==> src/rtl/wrf_pkt_loss_injector_if.sv <==
// Pipelined WR fabric link: cyc/stb/we/adr/dat/sel flow master -> slave,
// ack/stall flow slave -> master.
interface wrf_pkt_loss_injector_if #(
  parameter int g_data_width = 16
);
  logic                      cyc;
  logic                      stb;
  logic                      we;
  logic [1:0]                adr;
  logic [g_data_width-1:0]   dat;
  logic [g_data_width/8-1:0] sel;
  logic                      ack;
  logic                      stall;

  modport master (output cyc, stb, we, adr, dat, sel, input ack, stall);
  modport slave  (input cyc, stb, we, adr, dat, sel, output ack, stall);
endinterface

==> src/rtl/wrf_pkt_loss_injector.sv <==
// Frame-loss injector on the pipelined WR fabric. Frames are counted in
// groups of g_group_size and dropped by group mask, LFSR rate or periodic
// burst. Kept frames are forwarded combinationally; dropped frames are
// swallowed and acked locally one cycle after each strobe.
// Build option: define WRF_LOSS_STATS_EN for live saturating frame/drop
// counters; without it stat_frames_o/stat_drops_o read 0.
//
// state   | meaning
// --------+--------------------------------------------------------------
// ST_IDLE | between frames; snk_cyc rising here starts a frame and decides
// ST_PASS | frame kept: snk <-> src wired straight through
// ST_DROP | frame dropped: src held idle, snk acked from local register
module wrf_pkt_loss_injector #(
  parameter int          g_data_width = 16,
  parameter int          g_group_size = 4,
  parameter logic [15:0] g_lfsr_seed  = 16'hACE1
) (
  input  logic                    clk_i,
  input  logic                    rst_i,
  wrf_pkt_loss_injector_if.slave  snk,
  wrf_pkt_loss_injector_if.master src,
  input  logic                    cfg_en_i,
  input  logic [1:0]              cfg_mode_i,
  input  logic [g_group_size-1:0] cfg_mask_i,
  input  logic [15:0]             cfg_rate_i,
  input  logic [7:0]              cfg_burst_i,
  input  logic [7:0]              cfg_period_i,
  input  logic                    grp_clr_i,
  output logic [31:0]             stat_frames_o,
  output logic [31:0]             stat_drops_o,
  output logic [3:0]              grp_idx_o
);

  typedef enum logic [1:0] {ST_IDLE = 2'd0, ST_PASS = 2'd1, ST_DROP = 2'd2} state_t;

  state_t      state_q, state_d;
  logic [3:0]  grp_idx_q;
  logic [7:0]  burst_cnt_q;
  logic [15:0] lfsr_q;
  logic [15:0] lfsr_next;
  logic [15:0] mask_ext;
  logic        clr_pend_q;
  logic        ack_q;
  logic        drop_now;
  logic        fwd;
  logic        dropping;
  logic        frame_start;
  logic        frame_end;
  logic        clr_now;

  // x^16+x^14+x^13+x^11+1, shifting right with feedback into the MSB
  assign lfsr_next   = {lfsr_q[0] ^ lfsr_q[2] ^ lfsr_q[3] ^ lfsr_q[5], lfsr_q[15:1]};
  assign frame_start = (state_q == ST_IDLE) && snk.cyc;
  assign frame_end   = (state_q != ST_IDLE) && !snk.cyc;
  assign clr_now     = clr_pend_q | grp_clr_i;
  assign grp_idx_o   = grp_idx_q;

  // Drop decision for a frame starting this cycle, from live config and state.
  always_comb begin
    drop_now = 1'b0;
    mask_ext = '0;
    mask_ext[g_group_size-1:0] = cfg_mask_i;
    if (cfg_en_i) begin
      case (cfg_mode_i)
        2'd1:    drop_now = mask_ext[grp_idx_q];
        2'd2:    drop_now = (lfsr_q < cfg_rate_i);
        2'd3:    drop_now = (cfg_period_i != 8'd0) && (burst_cnt_q < cfg_burst_i);
        default: drop_now = 1'b0;
      endcase
    end
  end

  // Next state and fabric outputs; everything is forced idle while in reset
  // or while snk_cyc is low so a truncated or finished frame leaves src quiet.
  always_comb begin
    state_d   = state_q;
    fwd       = 1'b0;
    dropping  = 1'b0;
    src.cyc   = 1'b0;
    src.stb   = 1'b0;
    src.we    = 1'b0;
    src.adr   = '0;
    src.dat   = '0;
    src.sel   = '0;
    snk.ack   = 1'b0;
    snk.stall = 1'b0;
    case (state_q)
      ST_IDLE: begin
        if (snk.cyc) begin
          state_d  = drop_now ? ST_DROP : ST_PASS;
          fwd      = !drop_now;
          dropping = drop_now;
        end
      end
      ST_PASS: begin
        if (!snk.cyc) state_d = ST_IDLE;
        else          fwd = 1'b1;
      end
      ST_DROP: begin
        if (!snk.cyc) state_d = ST_IDLE;
        else          dropping = 1'b1;
      end
      default: state_d = ST_IDLE;
    endcase
    if (fwd && !rst_i) begin
      src.cyc   = snk.cyc;
      src.stb   = snk.stb;
      src.we    = snk.we;
      src.adr   = snk.adr;
      src.dat   = snk.dat[g_data_width-1:0];
      src.sel   = snk.sel[g_data_width/8-1:0];
      snk.ack   = src.ack;
      snk.stall = src.stall;
    end
    if (dropping && !rst_i) snk.ack = ack_q;
  end

  // FSM state register.
  always_ff @(posedge clk_i or posedge rst_i) begin
    if (rst_i) state_q <= ST_IDLE;
    else       state_q <= state_d;
  end

  // Group index, burst counter, LFSR, pending resync and local drop-ack.
  always_ff @(posedge clk_i or posedge rst_i) begin
    if (rst_i) begin
      grp_idx_q   <= 4'd0;
      burst_cnt_q <= 8'd0;
      lfsr_q      <= g_lfsr_seed;
      clr_pend_q  <= 1'b0;
      ack_q       <= 1'b0;
    end else begin
      ack_q <= snk.cyc & snk.stb;
      if (frame_start) lfsr_q <= lfsr_next;
      if (frame_end) begin
        clr_pend_q <= 1'b0;
        if (clr_now) begin
          grp_idx_q   <= 4'd0;
          burst_cnt_q <= 8'd0;
        end else begin
          grp_idx_q <= (grp_idx_q == 4'(g_group_size - 1)) ? 4'd0 : grp_idx_q + 4'd1;
          if (cfg_period_i == 8'd0 || burst_cnt_q >= cfg_period_i - 8'd1) burst_cnt_q <= 8'd0;
          else                                                             burst_cnt_q <= burst_cnt_q + 8'd1;
        end
      end else if (grp_clr_i) begin
        if (frame_start || state_q != ST_IDLE) begin
          clr_pend_q <= 1'b1;
        end else begin
          grp_idx_q   <= 4'd0;
          burst_cnt_q <= 8'd0;
        end
      end
    end
  end

`ifdef WRF_LOSS_STATS_EN
  logic [31:0] frames_q;
  logic [31:0] drops_q;

  // Saturating frame/drop counters, bumped when a frame closes.
  always_ff @(posedge clk_i or posedge rst_i) begin
    if (rst_i) begin
      frames_q <= 32'd0;
      drops_q  <= 32'd0;
    end else if (frame_end) begin
      if (frames_q != 32'hFFFF_FFFF) frames_q <= frames_q + 32'd1;
      if (state_q == ST_DROP && drops_q != 32'hFFFF_FFFF) drops_q <= drops_q + 32'd1;
    end
  end

  assign stat_frames_o = frames_q;
  assign stat_drops_o  = drops_q;
`else
  assign stat_frames_o = 32'd0;
  assign stat_drops_o  = 32'd0;
`endif

endmodule

==> src/flat_wrapper.sv <==
// flat-port wrapper written by rule: the top's interface ports become plain ports
module wrf_pkt_loss_injector_flat 
#(
  parameter int          g_data_width = 16,
  parameter int          g_group_size = 4,
  parameter logic [15:0] g_lfsr_seed  = 16'hACE1
)
  (clk_i, rst_i, cfg_en_i, cfg_mode_i, cfg_mask_i, cfg_rate_i, cfg_burst_i, cfg_period_i, grp_clr_i, stat_frames_o, stat_drops_o, grp_idx_o, snk_cyc, snk_stb, snk_we, snk_adr, snk_dat, snk_sel, snk_ack, snk_stall, src_cyc, src_stb, src_we, src_adr, src_dat, src_sel, src_ack, src_stall);
  wrf_pkt_loss_injector_if #(.g_data_width(g_data_width)) snk_i ();
  wrf_pkt_loss_injector_if #(.g_data_width(g_data_width)) src_i ();
  input  logic clk_i;
  input  logic rst_i;
  input  logic cfg_en_i;
  input  logic [1:0] cfg_mode_i;
  input  logic [g_group_size-1:0] cfg_mask_i;
  input  logic [15:0] cfg_rate_i;
  input  logic [7:0] cfg_burst_i;
  input  logic [7:0] cfg_period_i;
  input  logic grp_clr_i;
  output logic [31:0] stat_frames_o;
  output logic [31:0] stat_drops_o;
  output logic [3:0] grp_idx_o;
  input wire logic [$bits(snk_i.cyc)-1:0] snk_cyc;
  input wire logic [$bits(snk_i.stb)-1:0] snk_stb;
  input wire logic [$bits(snk_i.we)-1:0] snk_we;
  input wire logic [$bits(snk_i.adr)-1:0] snk_adr;
  input wire logic [$bits(snk_i.dat)-1:0] snk_dat;
  input wire logic [$bits(snk_i.sel)-1:0] snk_sel;
  output wire logic [$bits(snk_i.ack)-1:0] snk_ack;
  output wire logic [$bits(snk_i.stall)-1:0] snk_stall;
  output wire logic [$bits(src_i.cyc)-1:0] src_cyc;
  output wire logic [$bits(src_i.stb)-1:0] src_stb;
  output wire logic [$bits(src_i.we)-1:0] src_we;
  output wire logic [$bits(src_i.adr)-1:0] src_adr;
  output wire logic [$bits(src_i.dat)-1:0] src_dat;
  output wire logic [$bits(src_i.sel)-1:0] src_sel;
  input wire logic [$bits(src_i.ack)-1:0] src_ack;
  input wire logic [$bits(src_i.stall)-1:0] src_stall;
  assign snk_i.cyc = snk_cyc;
  assign snk_i.stb = snk_stb;
  assign snk_i.we = snk_we;
  assign snk_i.adr = snk_adr;
  assign snk_i.dat = snk_dat;
  assign snk_i.sel = snk_sel;
  assign snk_ack = snk_i.ack;
  assign snk_stall = snk_i.stall;
  assign src_cyc = src_i.cyc;
  assign src_stb = src_i.stb;
  assign src_we = src_i.we;
  assign src_adr = src_i.adr;
  assign src_dat = src_i.dat;
  assign src_sel = src_i.sel;
  assign src_i.ack = src_ack;
  assign src_i.stall = src_stall;
  wrf_pkt_loss_injector #(.g_data_width(g_data_width), .g_group_size(g_group_size), .g_lfsr_seed(g_lfsr_seed)) u_core (.clk_i(clk_i), .rst_i(rst_i), .snk(snk_i), .src(src_i), .cfg_en_i(cfg_en_i), .cfg_mode_i(cfg_mode_i), .cfg_mask_i(cfg_mask_i), .cfg_rate_i(cfg_rate_i), .cfg_burst_i(cfg_burst_i), .cfg_period_i(cfg_period_i), .grp_clr_i(grp_clr_i), .stat_frames_o(stat_frames_o), .stat_drops_o(stat_drops_o), .grp_idx_o(grp_idx_o));
endmodule
==> config.mk <==
export PLATFORM = ihp-sg13g2
export DESIGN_NAME = wrf_pkt_loss_injector_flat
export DESIGN_NICKNAME = d
export VERILOG_FILES = /design/src/rtl/wrf_pkt_loss_injector_if.sv /design/src/rtl/wrf_pkt_loss_injector.sv /design/src/flat_wrapper.sv
export SDC_FILE = /design/constraint.sdc
export NUM_CORES = 1
export LEC_CHECK = 0
export BUFFER_PORTS_ARGS = -buffer_cell sg13g2_buf_4
export CAP_MARGIN = 20
export CORE_ASPECT_RATIO = 1.25
export CORE_MARGIN = 20
export CORE_UTILIZATION = 49
export CTS_CLUSTER_DIAMETER = 200
export DETAILED_ROUTE_END_ITERATION = 8
export PLACE_DENSITY = 0.85
export REMOVE_ABC_BUFFERS = 1
export SLEW_MARGIN = 15
export SYNTH_ARGS = -nofsm -noshare
export SYNTH_HDL_FRONTEND = slang
export SYNTH_SLANG_ARGS = --single-unit
export TNS_END_PERCENT = 10
==> constraint.sdc <==
create_clock -name clk_i -period 1.7 [get_ports clk_i]
set_input_delay 0 -clock clk_i [delete_from_list [all_inputs] [get_ports clk_i]]
set_output_delay 0 -clock clk_i [all_outputs]
set_load 0.05 [all_outputs]
==> impl_metrics.tcl, run 1 <==
set metrics [dict create \
    status "complete, but fails checks" \
    failed_checks "setup timing" \
    io_pins 160 \
    peakVddDrop_uv 3899 \
    final.period_utilization 1.061 \
    grt_pass1_vias 2791 \
    dr.first_iter.drc_count 193 \
    antenna_found_initial 0 \
    seqCellArea_um2 1573 \
    io_buffers 95 \
    layout-drive-gt1-share 0.2860 \
    taps 0 \
    slew_violations 0 \
    drtPass1Iterations 4 \
    p_leak_nw 236.7 \
    gr-total-overflow 0 \
    synthesis.instances 391 \
    slew_headroom 0.8591 \
    skew_ns 0.004009 \
    cp-start-kind "flop" \
    p_clk_frac 0.129 \
    dp_hpwl_um 10750 \
    grt_max_degree 9 \
    antenna_left 0 \
    chipWidth_um 130.7 \
    setup_violations 25 \
    cts_num_sinks 32 \
    vias_per_cell 5.393 \
    routed_wl_um 13030 \
    p_total_w 0.002738 \
    worstPathRequired_ns 1.70 \
    syn2layout_area_growth_pct 38.86 \
    p_per_area_nw_per_um2 391.0 \
    path_clk_slew_ns 0.04 \
    synth-main-ff-cell "dfrbpq_1" \
    max_freq_mhz 554.3 \
    grt_pass1_wl_um 19900 \
    placed_cells 504 \
    yosysSeqAreaShare 0.3109 \
    clk_latency_ns 0.21 \
    multi_input_area_um2 2631 \
    grtUsageTotal 0.08986 \
    period_minus_slack_ns 1.804 \
    drc 0 \
    p_seq_frac 0.512 \
    place_ws_ns -0.04880 \
    p_sw_frac 0.2995 \
    hold_violations 0 \
    ctsHtreeMaxLevel 3 \
    p_int_w 0.001918 \
    tightest_slew_ns 0.3533 \
    wl_per_cell_um 25.00 \
    ys_types 36 \
    cts_inserted_buffers 9 \
    yosysWarnings 1 \
    avgSynthCellArea_um2 12.90 \
    die_y_um 153.4 \
    hold_path_class "in -> async" \
    nFillCells 482 \
    clk_path_buf_depth 2 \
    nNetsFinal 590 \
    p_switching_w 0.0008200 \
    comb_power_share 0.358 \
    cp_max_fo 8 \
    finish.utilization 0.7078 \
    cts_root_buf "buf_4" \
    crit_arrival_ns 1.80 \
    start_util 0.5097 \
    drv_fanout 0 \
    critPathKind "reg -> out" \
    synth_seq_cells 32 \
    vias 2810 \
    cts_tree "done" \
    fin_cells 521 \
    max_cap_viol_count 0 \
    rows 29 \
    rsz0062_at_grt "true" \
    core-area_um2 9892 \
    synth_area_um2 5042 \
    place.gp.congestion 0.5844 \
    crit_path_end_kind "output port" \
    dieArea_um2 20060 \
    timing.final.ws_setup_ns -0.1042 \
    fin_tns_setup_ns -1.967 \
    diodes 0 \
]
## routing by layer
metal,wire length [um],share of wire,track usage
Metal3,4727,0.36,0.1164
Metal2,7714,0.59,0.2597
Metal4,584,0.045,0.003538
Metal5,0,0,0
## power by group through the flow
stage	logic (W)	registers, W	clock network (W)
final	0.000980	0.00140	0.000355
after global placement	0.000860	0.00141	0
after detailed placement	0.000885	0.00141	0
after floorplan	0.000610	0.00140	0
after CTS	0.000955	0.00140	0.000363
after global routing	0.00106	0.00143	0.000392
## registers in the layout, summed over array words and instances (netlist names)
name	count
u_core.lfsr_q	16
u_core.grp_idx_o	4
u_core.state_q	2
u_core.burst_cnt_q	8
u_core.clr_pend_q	1
u_core.ack_q	1
## synthesized netlist by cell type (2+ instances only)
cell type	n	share of area
a21o_1	12	0.030
a21oi_1	23	0.041
a221oi_1	10	0.029
a22oi_1	3	0.0065
and2_1	4	0.0072
buf_1	70	0.10
buf_16	2	0.018
buf_4	2	0.0058
dfrbpq_1	32	0.31
inv_1	41	0.044
mux2_1	8	0.029
nand2_1	21	0.030
nand2b_1	21	0.038
nand3_1	8	0.014
nand4_1	5	0.011
nor2_1	24	0.035
nor2b_1	9	0.016
nor3_1	11	0.020
nor3_2	19	0.062
nor4_1	7	0.015
o21ai_1	27	0.049
or2_1	5	0.0090
or3_1	3	0.0076
or4_1	2	0.0058
xnor2_1	7	0.020
xor2_1	5	0.014
## area by class of cell
cell class / instances / area share
tie: 64 / 0.06634
sequential: 32 / 0.2247
timing repair buffer: 134 / 0.2817
clock buffer: 9 / 0.01866
inverter: 42 / 0.03291
multi-input combinational: 240 / 0.3757
## critical path: stages (launching register included)
cell      delay (ns)
dfrbpq_2        0.20
xor2_1          0.11
nor4_2          0.17
nand4_1         0.12
nor4_1          0.13
a221oi_1        0.12
a221oi_1        0.17
o21ai_1         0.10
buf_4           0.11
buf_8           0.09
nor3_2          0.14
buf_8           0.13
## cells by family (layout without fill, tap and decap cells)
logic type / Yosys count / after routing / synth area share
mux: 10 / 10 / 0.04030
flops: 32 / 32 / 0.3109
other cells: 1 / 64 / 0.001439
compound gates: 76 / 76 / 0.1583
xor+xnor: 12 / 12 / 0.03455
buf+inv: 118 / 185 / 0.1767
simple gates: 142 / 142 / 0.2778
## placed cells by master (no fill, tap or decap), types with 2 or more instances in the layout
master         instances
buf_2                  6
a22oi_1                3
inv_1                 41
nand2b_1              20
or2_1                  5
o21ai_1               27
and2_1                 4
dfrbpq_2               3
dfrbpq_1              29
a21oi_1               22
or3_1                  3
a21o_1                12
nand2_1               20
nor2b_1                9
dlygate4sd3_1          4
nand4_1                5
nand3_1                8
tielo                 64
or4_1                  2
nor2_1                24
nor3_1                 7
buf_8                 25
nor3_2                23
nor4_1                 6
buf_4                 84
nand2b_2               2
mux2_1                 8
xnor2_1                7
xor2_1                 5
buf_1                 24
a221oi_1              10
a21oi_2                2
## worst paths after layout
check | start | end | slack, ns | cells past startpoint
hold reg to reg | u_core.lfsr_q[12] | u_core.lfsr_q[11] | 0.30 | 1
setup reg to reg | u_core.burst_cnt_q[0] | u_core.burst_cnt_q[1] | 0.07 | 10
min in group clk_i | snk_dat[4] | src_dat[4] | 0.22 | 4
hold / removal | rst_i | u_core.clr_pend_q | 0.11 | 2
max in group asynchronous | rst_i | u_core.grp_idx_o[3] | 1.11 | 4
setup / recovery | u_core.lfsr_q[12] | src_dat[9] | -0.10 | 11
## stage by stage
stage | cell area, um^2 | hold WS, ns
floorplan | 4839 | 0.08553
global placement | 6465 | 0.1578
detailed placement | 6465 | 0.1636
CTS | 6953 | 0.1100
global route | 7002 | 0.1018
finish | 7002 | 0.1140
## what timing repair did
action                                  in CTS  in global routing
pin swaps                                    9                 15
resized for setup                           34                  8
hold buffers                                 4                  0
setup buffers                                2                  2
endpoints found under the setup margin      28                 32
hold endpoints to repair                     4                  0
cloned                                       0                  0
Note: power is estimated with default switching activity, not from simulation.
==> run 2, diff against run 1 <==
--- a/config.mk
+++ b/config.mk
@@ -5,6 +5,7 @@
 export SDC_FILE = /design/constraint.sdc
 export NUM_CORES = 1
 export LEC_CHECK = 0
+export ABC_CLOCK_PERIOD_IN_PS = 1700
 export BUFFER_PORTS_ARGS = -buffer_cell sg13g2_buf_4
 export CAP_MARGIN = 20
 export CORE_ASPECT_RATIO = 1.25
@@ -13,7 +14,6 @@
 export CTS_CLUSTER_DIAMETER = 200
 export DETAILED_ROUTE_END_ITERATION = 8
 export PLACE_DENSITY = 0.85
-export REMOVE_ABC_BUFFERS = 1
 export SLEW_MARGIN = 15
 export SYNTH_ARGS = -nofsm -noshare
 export SYNTH_HDL_FRONTEND = slang
==> run 2 against run 1 <==
  * The flow still finishes with violations (setup timing)
  * Setup slack got worse by 0.086 ns
  * Sequential share of layout area rose by 0.28 points
  * Critical path depth did not move
  * Non-clock buffer count did not move
  * Clock power rose by 3%
  * Wire length rose by 2.5%
  * Core utilization fell by 0.88 points
  * Largest cell class unchanged
==> impl_metrics.tcl, run 2 (same netlist as run 1, synthesis figures left out) <==
set metrics [dict create \
    status "complete, but fails checks" \
    failed_checks "setup timing" \
    seqCellArea_um2 1573 \
    p_seq_frac 0.509 \
    vias_per_cell 5.367 \
    largest_reg_flops 16 \
    nFillCells 472 \
    grt_max_degree 9 \
    crit_path_end_kind "output port" \
    place_ws_ns -0.05260 \
    hold_path_class "in -> async" \
    rows 29 \
    critPathKind "reg -> out" \
    chipWidth_um 130.7 \
    skew_ns 0.003007 \
    setup_violations 25 \
    cp_max_fo 8 \
    fin_tns_setup_ns -3.245 \
    hold_violations 0 \
    syn2layout_area_growth_pct 37.14 \
    layout-drive-gt1-share 0.2821 \
    nNetsFinal 590 \
    path_clk_slew_ns 0.04 \
    period_minus_slack_ns 1.891 \
    antenna_found_initial 0 \
    tightest_slew_ns 0.3431 \
    layout_commonest_cell "buf_4" \
    peakVddDrop_uv 7485 \
    drtPass1Iterations 4 \
    antenna_left 0 \
    rsz0062_at_grt "true" \
    crit_arrival_ns 1.89 \
    core-area_um2 9892 \
    cts_root_buf "buf_4" \
    drc 0 \
    p_int_w 0.001910 \
    clk_path_buf_depth 2 \
    gr-total-overflow 0 \
    grt_pass1_wl_um 20100 \
    p_switching_w 0.0008424 \
    multi_input_area_um2 2616 \
    placed_cells 505 \
    timing.final.ws_setup_ns -0.1905 \
    fin_hold_ws_ns 0.1026 \
    start_util 0.5097 \
    p_clk_frac 0.132 \
    max_freq_mhz 529.0 \
    wl_per_cell_um 25.62 \
    wl_metal2_um 7160 \
    routed_wl_um 13350 \
    wl_metal4_um 307 \
    cts_inserted_buffers 9 \
    wl_metal3_um 5881 \
    p_total_w 0.002752 \
    final.period_utilization 1.112 \
    dr.first_iter.drc_count 153 \
    vias 2796 \
    regMostFlops "u_core.lfsr_q" \
    taps 0 \
    p_per_area_nw_per_um2 398.0 \
    comb_power_share 0.359 \
    cp-start-kind "flop" \
    worstPathRequired_ns 1.70 \
    fin_cells 521 \
    cts_tree "done" \
    diodes 0 \
    p_leak_nw 243.3 \
    dieArea_um2 20060 \
    io_buffers 95 \
    grt_pass1_vias 2859 \
    clk_latency_ns 0.22 \
    slew_violations 0 \
    cts_num_sinks 32 \
    die_y_um 153.4 \
    p_sw_frac 0.3061 \
    grtUsageTotal 0.09172 \
    ctsHtreeMaxLevel 3 \
    place.gp.congestion 0.6318 \
    slew_headroom 0.8632 \
    max_cap_viol_count 0 \
    dp_hpwl_um 11170 \
    final_cell_mix "buf_4, tielo, inv_1" \
    io_pins 160 \
    drv_fanout 0 \
]
==> run 2: layout make-up <==
cell class | instances | share of cell area
inverters | 42 | 0.03332
tie cells | 64 | 0.06717
repair buffers | 134 | 0.2747
multi-input cells | 240 | 0.3784
clock buffers | 9 | 0.01889
flip-flops and latches | 32 | 0.2275
==> run 2: layer usage <==
metal / track usage / up-vias / part of all wire
Metal1: - / 1473 / -
Metal2: 0.2465 / 1269 / 0.54
Metal3: 0.1352 / 54 / 0.44
Metal4: 0 / 0 / 0.023
Metal5: 0 / - / 0
==> run 2: timing repair <==
action	in CTS	in global routing
gates cloned	0	0
setup buffers	3	1
pin swaps	6	8
hold endpoints to repair	4	0
endpoints found under the setup margin	25	29
gates resized for setup	22	14
hold buffers	4	0
==> run 2: metrics by stage <==
step                  util  cell area, um^2
floorplan                -             5499
global placement    0.6533             6463
detailed placement  0.6533             6463
CTS                 0.6931             6857
global route        0.6990             6915
finish              0.6990             6915
==> run 2: critical path, cell delays in order, from the launching register on <==
cell and delay, ns:
dfrbpq_1 0.22, nand2b_1 0.09, o21ai_1 0.09, and2_1 0.12, a221oi_1 0.07, or4_1 0.21, a221oi_1 0.23, o21ai_1 0.15
buf_2 0.12, buf_8 0.09, nor3_2 0.15, buf_8 0.13
==> run 2: power groups by stage <==
| stage | logic, W | clock network (W) | registers [W] |
|---|---|---|---|
| 2_1_floorplan | 0.000702 | 0 | 0.00139 |
| 3_3_place_gp | 0.000882 | 0 | 0.00140 |
| 3_5_place_dp | 0.000909 | 0 | 0.00140 |
| 4_1_cts | 0.000957 | 0.000365 | 0.00139 |
| 5_1_grt | 0.00107 | 0.000401 | 0.00142 |
| 6_report | 0.000989 | 0.000364 | 0.00140 |
==> run 2: final timing paths <==
kind / startpoint / end / slack [ns] / cells after the start
max in group asynchronous: rst_i / u_core.burst_cnt_q[1] / 1.06 / 4
setup reg to reg: u_core.burst_cnt_q[3] / u_core.state_q[0] / 0.14 / 10
min in group clk_i: snk_dat[14] / src_dat[14] / 0.22 / 4
hold / removal: rst_i / u_core.grp_idx_o[0] / 0.10 / 2
setup / recovery: u_core.burst_cnt_q[3] / src_sel[0] / -0.19 / 11
hold reg to reg: u_core.lfsr_q[1] / u_core.lfsr_q[0] / 0.31 / 1
==> run 3, diff against run 2 <==
--- a/config.mk
+++ b/config.mk
@@ -8,9 +8,11 @@
 export ABC_CLOCK_PERIOD_IN_PS = 1700
 export BUFFER_PORTS_ARGS = -buffer_cell sg13g2_buf_4
 export CAP_MARGIN = 20
+export CELL_PAD_IN_SITES_DETAIL_PLACEMENT = 0
+export CELL_PAD_IN_SITES_GLOBAL_PLACEMENT = 1
 export CORE_ASPECT_RATIO = 1.25
 export CORE_MARGIN = 20
-export CORE_UTILIZATION = 49
+export CORE_UTILIZATION = 35
 export CTS_CLUSTER_DIAMETER = 200
 export DETAILED_ROUTE_END_ITERATION = 8
 export PLACE_DENSITY = 0.85
==> run 3 against run 2 <==
  * The run still ends with setup timing unresolved
  * Final cell count grew 0.58%
  * Final area grew 0.21%
  * Clock power about the same
  * Fmax increased by 5.7%
  * First-iteration DRC count down 12%
  * Register-to-register slack better by 0.03 ns
  * Setup slack gained 0.10 ns
  * Clock skew up 0.0013 ns
  * Sequential power barely moved
  * Hold slack worse by 0.011 ns
  * Sequential share of layout area barely moved
  * Highest routed layer unchanged
==> impl_metrics.tcl, run 3 (same netlist as run 1, synthesis figures left out) <==
set metrics [dict create \
    antenna_left 0 \
    status "complete, but fails checks" \
    drtPass1Iterations 4 \
    hold_violations 0 \
    ctsHtreeMaxLevel 3 \
    path_clk_slew_ns 0.04 \
    cts_tree "done" \
    slew_headroom 0.8734 \
    rsz0062_at_grt "true" \
    grt_pass1_wl_um 20170 \
    syn2layout_area_growth_pct 37.42 \
    crit_arrival_ns 1.79 \
    drv_fanout 0 \
    cp_max_fo 5 \
    placed_area_um2 6483 \
    worstPathRequired_ns 1.70 \
    grt_max_degree 9 \
    dieArea_um2 25670 \
    grtUsageTotal 0.07046 \
    dp_hpwl_um 11210 \
    fin_cells 524 \
    p_per_area_nw_per_um2 396.5 \
    gr-total-overflow 0 \
    p_leak_nw 475.2 \
    drc 0 \
    cp-start-kind "flop" \
    antenna_found_initial 0 \
    place.gp.congestion 0.6279 \
    io_pins 160 \
    nNetsFinal 593 \
    setup_violations 25 \
    peakVddDrop_uv 3136 \
    period_minus_slack_ns 1.789 \
    timing.final.ws_setup_ns -0.08904 \
    io_buffers 95 \
    core-area_um2 13760 \
    final_area_um2 6929 \
    placed_cells 507 \
    vias 2674 \
    die_y_um 174.2 \
    regMostFlops "u_core.lfsr_q" \
    clk_latency_ns 0.21 \
    max_freq_mhz 559.0 \
    slew_violations 0 \
    cts_num_sinks 32 \
    final_cell_mix "buf_4, tielo, inv_1" \
    grt_pass1_vias 2813 \
    layout-drive-gt1-share 0.2691 \
    failed_checks "setup timing" \
    critPathKind "reg -> out" \
    wl_metal2_um 6931 \
    wl_metal3_um 6175 \
    p_total_w 0.002748 \
    final.period_utilization 1.052 \
    fin_hold_ws_ns 0.09199 \
    cts_root_buf "buf_4" \
    max_cap_viol_count 0 \
    taps 0 \
    rows 34 \
    start_util 0.3665 \
    diodes 0 \
    routed_wl_um 13280 \
    largest_reg_flops 16 \
    nFillCells 829 \
    clk_path_buf_depth 2 \
    cts_inserted_buffers 9 \
    hold_path_class "in -> async" \
    tightest_slew_ns 0.3175 \
    vias_per_cell 5.103 \
    chipWidth_um 147.4 \
    wl_metal4_um 170 \
    layout_commonest_cell "buf_4" \
    skew_ns 0.004260 \
    wl_per_cell_um 25.34 \
    crit_path_end_kind "output port" \
    place_ws_ns 0.01002 \
    dr.first_iter.drc_count 135 \
]
[run 3: changes by cell type in the layout (fill, tap and decap cells not counted), sizes merged]
cell,previous run,this run
buf,139,142
[run 3: power breakdown]
group,switching [W],internal [W]
Clock,0.000172,0.000193
Combinational,0.000543,0.000438
Sequential,0.000124,0.00128
Total,0.000839,0.00191
[run 3: final cells by class]
type                       instances  area, um^2  area share
clock buffer                       9       130.6     0.01885
inverter                          42       232.2     0.03352
multi-input combinational        240        2613      0.3771
sequential                        32        1575      0.2273
tie                               64       464.5     0.06703
timing repair buffer             137        1914      0.2763
[run 3: final timing paths]
kind / cells past startpoint / start / slack, ns / endpoint
worst max register to register: 10 / u_core.burst_cnt_q[0] / 0.17 / u_core.burst_cnt_q[5]
max in group asynchronous: 4 / rst_i / 1.06 / u_core.lfsr_q[12]
min in group clk_i: 4 / snk_dat[9] / 0.22 / src_dat[9]
worst min register to register: 2 / u_core.clr_pend_q / 0.29 / u_core.clr_pend_q
worst max-delay path: 11 / u_core.burst_cnt_q[5] / -0.09 / src_adr[0]
worst min-delay path: 2 / rst_i / 0.09 / u_core.lfsr_q[0]
[run 3: worst max-delay path: stages, from the launching register on]
cell and delay, ns:
dfrbpq_1 0.18, nand2b_1 0.08, o21ai_1 0.05, a221oi_1 0.13, a221oi_1 0.12, or4_1 0.24, a221oi_1 0.21, o21ai_1 0.11
buf_4 0.10, buf_4 0.09, nor3_2 0.12, buf_8 0.13
[run 3: timing repair]
item,CTS,global route
hold buffers,4,0
gates resized for setup,24,4
setup buffers,5,0
pin swaps,6,4
hold endpoints to repair,4,0
endpoints found under the setup margin,25,25
[run 3: per-stage QoR]
step,TNS [ns],util
2_1_floorplan,-0.2298,-
3_3_place_gp,0,0.4712
3_5_place_dp,0,0.4712
4_1_cts,-2.605,0.5025
5_1_grt,-6.147,0.5037
6_report,-1.809,0.5037
[run 3: metal layers]
| metal | up-vias | track usage | share of wire |
|---|---|---|---|
| Metal1 | 1483 | - | - |
| Metal2 | 1158 | 0.1762 | 0.52 |
| Metal3 | 33 | 0.1127 | 0.47 |
| Metal4 | 0 | 0 | 0.013 |
| Metal5 | - | 0 | 0 |
